--- config.mk ---
export PLATFORM = ihp-sg13g2
export DESIGN_NAME = pc_unit
export DESIGN_NICKNAME = d
export VERILOG_FILES = /design/src/rtl/pc_unit.sv
export SDC_FILE = /design/constraint.sdc
export NUM_CORES = 1
export LEC_CHECK = 0
export ABC_AREA = 0
export BUFFER_PORTS_ARGS = -buffer_cell sg13g2_buf_2
export CORE_MARGIN = 20
export CORE_UTILIZATION = 45
export DETAILED_ROUTE_END_ITERATION = 16
export HOLD_SLACK_MARGIN = 0.06
export PLACE_DENSITY = 0.67
export SLEW_MARGIN = 20
export SYNTH_ARGS = -nofsm -noshare
export SYNTH_HDL_FRONTEND = slang
export SYNTH_SLANG_ARGS = --single-unit
export TNS_END_PERCENT = 100
--- constraint.sdc ---
create_clock -name clk -period 5.7 [get_ports clk]
set_clock_uncertainty 0.15 [all_clocks]
set_input_delay 0.285 -clock clk [delete_from_list [all_inputs] [get_ports clk]]
set_output_delay 0.285 -clock clk [all_outputs]
set_load 0.01 [all_outputs]
--- src/rtl/pc_unit.sv ---
// PC register and next-PC selection for the single-cycle MIPS datapath.
// Adds stall, halt, one-level interrupt with EPC/ERET and an update counter.
module pc_unit #(
  parameter int unsigned ADDR_BITS = 32,
  parameter logic [ADDR_BITS-1:0] RESET_VECTOR = ADDR_BITS'(32'h0000_0000),
  parameter logic [ADDR_BITS-1:0] IRQ_VECTOR = ADDR_BITS'(32'h0000_0800),
  parameter int unsigned CNT_BITS = 32
) (
  input  logic                 clk,
  input  logic                 rst,
  input  logic                 stall,
  input  logic                 pcsel,
  input  logic                 Jmp,
  input  logic                 Jr,
  input  logic                 halt,
  input  logic                 irq,
  input  logic                 eret,
  input  logic [15:0]          imm_16,
  input  logic [25:0]          imm_26,
  input  logic [ADDR_BITS-1:0] regfile_out1,
  output logic [ADDR_BITS-1:0] pc,
  output logic [ADDR_BITS-1:0] pc_plus4,
  output logic [ADDR_BITS-1:0] epc,
  output logic                 halted,
  output logic                 in_isr,
  output logic                 redirect,
  output logic [CNT_BITS-1:0]  upd_cnt
);

  localparam logic [1:0] S_RUN  = 2'd0;
  localparam logic [1:0] S_ISR  = 2'd1;
  localparam logic [1:0] S_HALT = 2'd2;

  localparam logic [ADDR_BITS-1:0] LO_MASK =
    ADDR_BITS'(28'hfff_ffff);

  logic [1:0]           state;
  logic [ADDR_BITS-1:0] br_t;
  logic [ADDR_BITS-1:0] j_t;
  logic [ADDR_BITS-1:0] nxt;
  logic                 nxt_jump;
  logic [CNT_BITS-1:0]  cnt_inc;

  assign pc_plus4 = pc + ADDR_BITS'(4);
  assign br_t = pc_plus4
              + ADDR_BITS'($signed({imm_16, 2'b00}));
  // Jump keeps the region bits above 28 from pc_plus4
  assign j_t = (pc_plus4 & ~LO_MASK)
             | ADDR_BITS'({imm_26, 2'b00});

  always_comb begin
    nxt      = pc_plus4;
    nxt_jump = 1'b1;
    priority case (1'b1)
      Jr:      nxt = regfile_out1;
      Jmp:     nxt = j_t;
      pcsel:   nxt = br_t;
      default: nxt_jump = 1'b0;
    endcase
  end

  assign cnt_inc = (&upd_cnt) ? upd_cnt
                 : upd_cnt + CNT_BITS'(1);

  assign halted = (state == S_HALT);
  assign in_isr = (state == S_ISR);

  always_ff @(posedge clk) begin
    if (rst) begin
      pc       <= RESET_VECTOR;
      epc      <= '0;
      state    <= S_RUN;
      redirect <= 1'b0;
      upd_cnt  <= '0;
    end else if (state == S_HALT) begin
      pc <= pc;
    end else if (stall) begin
      redirect <= 1'b0;
    end else if (halt) begin
      state    <= S_HALT;
      redirect <= 1'b0;
    end else if (irq && state == S_RUN) begin
      epc      <= nxt;
      pc       <= IRQ_VECTOR;
      state    <= S_ISR;
      redirect <= 1'b1;
      upd_cnt  <= cnt_inc;
    end else if (eret && state == S_ISR) begin
      pc       <= epc;
      state    <= S_RUN;
      redirect <= 1'b1;
      upd_cnt  <= cnt_inc;
    end else begin
      pc       <= nxt;
      redirect <= nxt_jump;
      upd_cnt  <= cnt_inc;
    end
  end

endmodule
==> results of run 1 <==
==> repair_timing <==
action / 4_1_cts / 5_1_grt
hold endpoints to repair: 5 / 0
hold buffers: 5 / 0
endpoints found under the setup margin: 0 / 0
resized for setup: 0 / 0
==> cell families (layout without fill, tap and decap cells) <==
logic type / count (synthesis) / count (layout) / share of synthesized area
other: 1 / 99 / 0.000473
AND/OR/NAND/NOR: 541 / 541 / 0.315
multiplexers: 35 / 35 / 0.0415
XOR/XNOR: 85 / 85 / 0.0804
buffers and inverters: 160 / 382 / 0.0896
AO/OA/AOI/OAI: 236 / 236 / 0.157
flip-flops: 99 / 99 / 0.316
==> power by group through the flow <==
stage / combinational, uW / sequential, uW / clock [uW]
floorplan: 167 / 984 / 0
global placement: 245 / 987 / 0
detailed placement: 246 / 988 / 0
CTS: 250 / 979 / 658
global route: 279 / 981 / 684
finish: 252 / 979 / 651
==> flip-flops by register name (all words and copies together) (netlist names) <==
| register | flops |
|---|---|
| epc | 32 |
| redirect | 1 |
| pc | 32 |
| state | 2 |
| upd_cnt | 32 |
==> critical path, delay by kind of cell (launching register included) <==
kind                   cells  cell delay [ns]
muxes                      2             0.41
DFF                        1             0.24
buffers and inverters      2             0.40
and+or+nand+nor            4             0.80
AOI/OAI and AO/OA          6             1.01
==> metrics by stage <==
step                      hold slack [ns]  setup WS [ns]  total power, uW  cells   util
after floorplan                     0.151           3.05             1150   1255      -
after global placement              0.139           2.68             1230   1442  0.523
after detailed placement            0.145           2.61             1230   1442  0.523
after CTS                          0.0755           2.59             1890   1477  0.550
after global routing                0.102           2.30             1940   1477  0.550
final                              0.0935           2.53             1880   1477  0.550
==> path summary, 6_finish.rpt <==
kind,slack [ns],end,startpoint,cells after the start
worst min register to register,0.16,pc[10],pc[10],2
worst max-delay path,2.53,epc[24],pc[2],14
worst max register to register,2.53,epc[24],pc[2],14
worst min-delay path,0.09,state[1],stall,4
==> Yosys cell counts, types with 2 or more instances <==
| library cell | number |
|---|---|
| nand2_1 | 129 |
| nor2_1 | 123 |
| dfrbpq_1 | 99 |
| o21ai_1 | 84 |
| buf_1 | 75 |
| a21oi_1 | 71 |
| xnor2_1 | 55 |
| nand3_1 | 54 |
| inv_1 | 49 |
| nor3_1 | 40 |
| a22oi_1 | 35 |
| mux2_1 | 34 |
| nand4_1 | 33 |
| xor2_1 | 30 |
| and2_1 | 29 |
| nand2b_1 | 27 |
| a21o_1 | 21 |
| a221oi_1 | 21 |
| or2_1 | 19 |
| and3_1 | 17 |
| nor2b_1 | 17 |
| buf_2 | 12 |
| or4_1 | 11 |
| buf_8 | 10 |
| and4_1 | 9 |
| buf_4 | 9 |
| nand3b_1 | 7 |
| nor4_1 | 7 |
| or3_1 | 5 |
| a21oi_2 | 3 |
| nor4_2 | 3 |
| or3_2 | 3 |
| dlygate4sd2_1 | 2 |
| inv_2 | 2 |
| nor3_2 | 2 |
| or2_2 | 2 |
| or4_2 | 2 |
==> layer usage <==
| layer | global-route usage | wire (um) | share of wire | vias up |
|---|---|---|---|---|
| Metal1 | - | - | - | 4579 |
| Metal2 | 0.273 | 21400 | 0.51 | 4152 |
| Metal3 | 0.175 | 19000 | 0.45 | 235 |
| Metal4 | 0.00329 | 1860 | 0.044 | 2 |
| Metal5 | 0 | 25 | 0.00059 | - |
==> area by class of cell <==
type,count,area share
Multi-Input combinational cell,897,0.496
Sequential cell,99,0.263
Timing Repair Buffer,301,0.142
Clock buffer,17,0.0407
Tie cell,99,0.0390
Inverter,51,0.0153
Clock inverter,13,0.00384
==> key figures, run 1 <==
Run status
  – Status: finished, violations left
  – Failing checks: max-fanout violations

Power
  – Combinational share of power: 0.134
  – Power Density: 102 nW/um2
  – Clock Power Share: 0.346
  – Sequential share of power: 0.520
  – Net Switching: 388 uW
  – Leakage: 1.01 uW
  – Sw Ratio: 0.206
  – Maximum vdd drop: 4700 uV
  – Pint: 1490 uW

Synth
  – Mean Syn Cell Area: 13.3 um2
  – Mapped Cells: 1157
  – Unique masters post-synth: 43
  – Post-synthesis register bit count: 99
  – Top area cells in the synthesized netlist: dfrbpq_1, nand2_1, nor2_1
  – Yosys warns: 1
  – Predominant post-synthesis flop cell: dfrbpq_1
  – Post-Syn Area: 15400 um2
  – Yosys top cell by area: dfrbpq_1
  – Post-synthesis sequential area ratio: 0.316
  – Share of Yosys cell area claimed by the top area cell type: 0.316

Global routing
  – Gr usage total: 0.110
  – Grt total ovfl: 0
  – First-pass GRT wire length: 64500 um
  – Vias in the first global route: 9072
  – Initial antenna violation count: 0
  – Largest net degree at the start of global routing: 17

Route
  – 1st-iter DRT viols: 576
  – Vias post-DR: 8968
  – Drt via density: 6.07
  – Avg WL per Cell: 28.7 um
  – DRT Pass-1 Iters: 4
  – Routed Antenna Nets: 0
  – DRC: 0
  – Final WL: 42300 um

Placement
  – Post-placement cell area: 17500 um2
  – RD Place Congestion: 0.564
  – Dpl hpwl: 34700 um
  – IO buf count: 213

Clocking
  – CTS Buffer Depth: 2
  – H-Tree Depth: 4
  – CTS tree: done
  – Number of CTS-inserted buffers: 17
  – Clock root cell: buf_8
  – Clk Latency, worst-skew pair: 0.30 ns
  – Clk sinks: 99
  – Post-CTS Setup Repair Bufs: 0
  – Worst-path clk slew: 0.03 ns

Finish
  – Inserted Diodes: 0
  – Multi-input logic area: 9120 um2
  – Register Area: 4850 um2
  – Synthesis-to-layout area growth: 19.9%
  – Share of cells above drive strength 1: 0.170
  – # nets final: 1549
  – Post-route cell area: 18400 um2
  – Leading cell type in the layout, fill and taps excluded: buf_2
  – Most frequent cells in the layout: buf_2, nand2_1, nor2_1, dfrbpq_1, tiehi
  – FILL cells: 2002

Worst hold path
  – Worst hold path class: in2reg

STA
  – Worst-Margin Slew: 0.517 ns
  – Max Slew Vio Count: 0
  – RSZ-0062 raised after global routing: false
  – Max-fanout violation count: 1
  – Final setup vio count: 0
  – Rel. slew slack: 0.794
  – Post-layout min period: 3.17 ns
  – Hold Violations, Final: 0
  – Fmax: 315 MHz
  – TNS Setup: 0 ns
  – Final Cycle Share: 0.556

Die
  – Core ar.: 33400 um2
  – Die Y-Extent: 225 um
  – DIE AREA: 50500 um2
  – I/O Pins: 214
  – Rows: 48
  – Initial Util: 0.459
  – Tap cells: 0
  – Die Wd: 225 um

Setup path
  – Worst path slowest cell: a221oi_1
  – Slowest stage delay, CP: 0.29 ns
  – CP Capture Type: register
  – Crit Path Max Fanout: 8
  – Critical-path cell list: nand4_1, buf_1, nor3_2, mux2_1, o21ai_1, a21oi_1, a221oi_1, a221oi_1, buf_1, or2_2, a221oi_1, mux2_1, or2_1, o21ai_1
  – CP startpoint kind: register
  – Worst path arrival time: 3.18 ns
  – Critical path type: reg2reg
  – Most frequent CP cell: a221oi_1
  – Req. time, crit path: 5.70 ns

Job
  – Max-Cap Viols: 0
Power figures use the tool's default switching activity.
==> run 2, diff against run 1 <==
- clock period: 5.7 -> 3 ns (I/O delays scaled with it)
==> key figures, run 2 (synthesis gave the netlist of run 1 again) <==
Die
  – Rows: 48
  – I/O Pins: 214
  – Die Y-Extent: 225 um
  – Initial Util: 0.459
  – Core ar.: 33400 um2
  – Die Wd: 225 um
  – DIE AREA: 50500 um2
  – Tap cells: 0

Clocking
  – Number of CTS-inserted buffers: 17
  – CTS tree: done
  – Worst-path clk slew: 0.03 ns
  – CTS Buffer Depth: 2
  – Clock root cell: buf_8
  – H-Tree Depth: 4
  – Clk sinks: 99
  – Clk Latency, worst-skew pair: 0.30 ns

Power
  – Maximum vdd drop: 4640 uV
  – Sw Ratio: 0.207
  – Combinational share of power: 0.146
  – Sequential share of power: 0.513
  – Leakage: 0.965 uW
  – Power Density: 186 nW/um2
  – Pint: 2880 uW
  – Clock Power Share: 0.341
  – Net Switching: 749 uW

STA
  – Worst-Margin Slew: 0.588 ns
  – Rel. slew slack: 0.765
  – RSZ-0062 raised after global routing: true
  – Max Slew Vio Count: 0
  – TNS Setup: 0 ns
  – Final Cycle Share: 0.938
  – Post-layout min period: 2.81 ns
  – Final hold slack: 0.0951 ns
  – Hold Violations, Final: 0
  – Final setup vio count: 0
  – Max-fanout violation count: 1
  – Fmax: 355 MHz

Finish
  – Top flop regs: epc: 32 flops, pc: 32 flops, upd_cnt: 32 flops
  – Inserted Diodes: 0
  – Most frequent cells in the layout: buf_2, nand2_1, nor2_1, buf_1
  – Post-route cell area: 19400 um2
  – Leading cell type in the layout, fill and taps excluded: buf_2
  – # nets final: 1632
  – Non-filler instance count after layout: 1560
  – Synthesis-to-layout area growth: 26.7%
  – Share of cells above drive strength 1: 0.169

Setup path
  – Worst r2r path cells: 15
  – Worst path arrival time: 2.83 ns
  – Stages on the worst setup path: 15
  – Critical path type: reg2reg
  – Worst path slowest cell: a221oi_1
  – Crit path max-delay family: compound AO/OA/AOI/OAI gates
  – CP Capture Type: register
  – Req. time, crit path: 3.01 ns
  – Crit Path Max Fanout: 8
  – CP startpoint kind: register
  – Slowest stage delay, CP: 0.29 ns
  – Worst path bufs/invs: 3
  – Critical-path cell list: nand4_1, buf_2, nor3_2, buf_1, o21ai_1, a221oi_1, and2_1, a22oi_1, a221oi_1, buf_1, a21o_1, xnor2_1, and4_1, or3_1, o21ai_1

Job
  – Max-Cap Viols: 0

Placement
  – Dpl hpwl: 35100 um
  – Post-placement cell area: 17700 um2
  – IO buf count: 213
  – RD Place Congestion: 0.565
  – Placed Cells incl. Taps: 1462

Route
  – 1st-iter DRT viols: 527
  – Drt via density: 6.05
  – Metal3 Wirelength: 19900 um
  – WL Metal2: 21600 um
  – DR WL Metal4: 2410 um
  – Vias post-DR: 9441
  – Routed Antenna Nets: 0
  – DRC: 0
  – Avg WL per Cell: 28.2 um
  – Final WL: 44000 um
  – DRT Pass-1 Iters: 4
  – Max Used Layer: Metal5

Run status
  – Failing checks: max-fanout violations
  – Status: finished, violations left

Global routing
  – Grt total ovfl: 0
  – Gr usage total: 0.114
  – Largest net degree at the start of global routing: 17
  – Vias in the first global route: 9334
  – First-pass GRT wire length: 66300 um
  – Initial antenna violation count: 0

Worst hold path
  – Worst hold path stage count: 5
  – Worst hold path class: in2reg
==> run 2: changes by cell type in the layout (fill, tap and decap cells not counted), sizes merged <==
cell | previous run | this run
dlygate4sd3 | 5 | 46
dlygate4sd2 | 0 | 1
buf | 313 | 354
==> run 2: cell type report <==
type	instances	area [um2]
Fill cell	1960	14000
Clock buffer	17	749
Tie cell	99	719
Timing Repair Buffer	384	3640
Inverter	51	281
Sequential cell	99	4850
Clock inverter	13	70.8
Multi-Input combinational cell	897	9140
==> run 2: per-stage QoR <==
step,utilization,setup slack (ns),total power (uW)
finish,0.581,0.187,3630
global route,0.581,-0.0146,3750
CTS,0.574,0.0297,3630
detailed placement,0.528,0.182,2350
global placement,0.528,0.218,2350
floorplan,-,0.351,2190
==> run 2: per-layer routing <==
layer	vias up	global-route usage
Metal1	4748	-
Metal4	7	0.00562
Metal3	343	0.182
Metal5	-	0
Metal2	4343	0.277
==> run 2: worst min-delay path: cells and delay by family <==
| kind | cells | cell delay [ns] |
|---|---|---|
| buffers and inverters | 2 | 0.13 |
| AOI/OAI and AO/OA | 3 | 0.23 |
==> run 2: path summary, 6_finish.rpt <==
| check | from | to | slack (ns) |
|---|---|---|---|
| hold reg to reg | pc[8] | pc[8] | 0.16 |
| setup reg to reg | pc[4] | epc[25] | 0.19 |
| setup / recovery | pc[4] | epc[25] | 0.19 |
| hold / removal | regfile_out1[21] | epc[21] | 0.1 |
==> run 2: repair_timing <==
action | in CTS | in global routing
resized for setup | 0 | 9
setup endpoints to repair | 0 | 36
setup buffers | 0 | 21
hold buffers | 45 | 2
hold endpoints to repair | 50 | 2
==> run 2: power by group through the flow <==
stage | combinational (uW) | sequential [uW] | clock (uW)
global placement | 470 | 1880 | 0
CTS | 515 | 1860 | 1250
detailed placement | 472 | 1880 | 0
global route | 581 | 1860 | 1300
finish | 530 | 1860 | 1240
floorplan | 316 | 1870 | 0
==> run 3, diff against run 2 <==
==> constraint.sdc (replaced) <==
create_clock -name clk -period 3.01 [get_ports clk]
set_clock_uncertainty 0.15 [all_clocks]
set_input_delay 0.1505 -clock clk [delete_from_list [all_inputs] [get_ports clk]]
set_output_delay 0.1505 -clock clk [all_outputs]
set_load 0.005 [all_outputs]
==> key figures, run 3 (synthesis gave the netlist of run 1 again) <==
Setup path
  – Crit Path Max Fanout: 8
  – Crit Reg-Reg Endpoint: pc[24]
  – R2r setup slk: 0.15 ns
  – Critical path origin: pc[12]
  – CP Capture Type: register
  – CP startpoint kind: register
  – Worst r2r path cells: 14
  – Worst path arrival time: 2.87 ns
  – Critical R2R Launch: pc[12]
  – Critical path type: reg2reg
  – Req. time, crit path: 3.02 ns

Die
  – Tap cells: 0
  – Core ar.: 33400 um2
  – Rows: 48
  – Die Y-Extent: 225 um
  – I/O Pins: 214
  – Initial Util: 0.459
  – Die Wd: 225 um
  – DIE AREA: 50500 um2

Power
  – Maximum vdd drop: 5020 uV
  – Leakage: 0.971 uW
  – Power Density: 187 nW/um2

STA
  – Final setup vio count: 0
  – Max-fanout violation count: 1
  – Hold Violations, Final: 0
  – Worst-Margin Slew: 0.530 ns
  – Final hold slack: 0.0634 ns
  – Post-layout min period: 2.86 ns
  – Fmax: 350 MHz
  – Max Slew Vio Count: 0
  – Rel. slew slack: 0.789
  – Final Cycle Share: 0.949

Finish
  – Post-route cell area: 19300 um2
  – Synthesis-to-layout area growth: 25.6%
  – Most frequent cells in the layout: buf_2, nand2_1, nor2_1, buf_1
  – Leading cell type in the layout, fill and taps excluded: buf_2
  – Top flop regs: epc: 32 flops, pc: 32 flops, upd_cnt: 32 flops
  – Share of cells above drive strength 1: 0.168
  – Inserted Diodes: 0
  – # nets final: 1620

Route
  – Metal3 Wirelength: 19600 um
  – DR WL Metal4: 2270 um
  – Vias post-DR: 9328
  – Avg WL per Cell: 28.0 um
  – DRC: 0
  – Final WL: 43400 um
  – Max Used Layer: Metal5
  – Routed Antenna Nets: 0
  – Drt via density: 6.03
  – DRT Pass-1 Iters: 5
  – 1st-iter DRT viols: 602
  – WL Metal2: 21500 um

Global routing
  – Initial antenna violation count: 0
  – Grt total ovfl: 0
  – First-pass GRT wire length: 65500 um
  – Vias in the first global route: 9141
  – Largest net degree at the start of global routing: 17
  – Gr usage total: 0.112

Clocking
  – Clk Latency, worst-skew pair: 0.30 ns
  – CTS Buffer Depth: 2
  – Number of CTS-inserted buffers: 17
  – H-Tree Depth: 4
  – CTS tree: done
  – Clock root cell: buf_8
  – Clk sinks: 99
  – Worst-path clk slew: 0.03 ns

Placement
  – IO buf count: 213
  – Dpl hpwl: 34900 um
  – RD Place Congestion: 0.564
  – Post-placement cell area: 17600 um2

Worst hold path
  – Worst hold path stage count: 4
  – End of the worst hold path: epc[11]
  – Worst hold path class: in2reg
  – Hold path start: imm_26[9]

Run status
  – Failing checks: max-fanout violations
  – Status: finished, violations left

Job
  – Max-Cap Viols: 0
## run 3: stage by stage
step | util | setup TNS (ns) | worst slack (ns) | total power (uW) | instances
floorplan | - | 0 | 0.382 | 2170 | 1255
global placement | 0.528 | 0 | 0.182 | 2330 | 1461
detailed placement | 0.528 | 0 | 0.141 | 2330 | 1461
CTS | 0.573 | 0 | 0.0241 | 3600 | 1533
global route | 0.577 | -0.111 | -0.0322 | 3720 | 1548
finish | 0.577 | 0 | 0.152 | 3600 | 1548
## run 3: worst max-delay path by stage
| stage | end | depth (start not counted) |
|---|---|---|
| CTS | pc[14] | 15 |
| detailed placement | pc[17] | 15 |
| floorplan | epc[24] | 15 |
| global placement | epc[31] | 15 |
| finish | pc[24] | 14 |
| global route | pc[18] | 16 |
## run 3: final cells by class
cell class	instances	area, um2
Clock buffer	17	749
Multi-Input combinational cell	897	9130
Clock inverter	13	70.8
Tie cell	99	719
Inverter	51	281
Fill cell	1945	14200
Sequential cell	99	4850
Timing Repair Buffer	372	3480
## run 3: what timing repair did
action	CTS	global route
endpoints found under the hold margin	49	0
setup endpoints to repair	0	32
resized for setup	0	6
hold buffers	42	0
setup buffers	0	15
## run 3: layer usage
metal / vias to the layer above / GRT usage
Metal3: 297 / 0.180
Metal5: - / 0
Metal2: 4306 / 0.276
Metal1: 4714 / -
Metal4: 11 / 0.00484
## run 3: report_power, final
part	internal (uW)	total [uW]	switching (uW)
sequential	1830	1850	26.1
clock	809	1240	427
combinational	224	509	285
## run 3: worst max-delay path, stage by stage, from the launching register on
cell and delay (ns):
dfrbpq_1 0.18, buf_1 0.20, nand4_1 0.21, nor4_2 0.19
buf_1 0.20, mux2_1 0.19, a22oi_1 0.17, nand2b_2 0.16
inv_1 0.06, o21ai_1 0.21, or2_2 0.23, a221oi_1 0.17
mux2_1 0.19, or2_1 0.13, o21ai_1 0.09
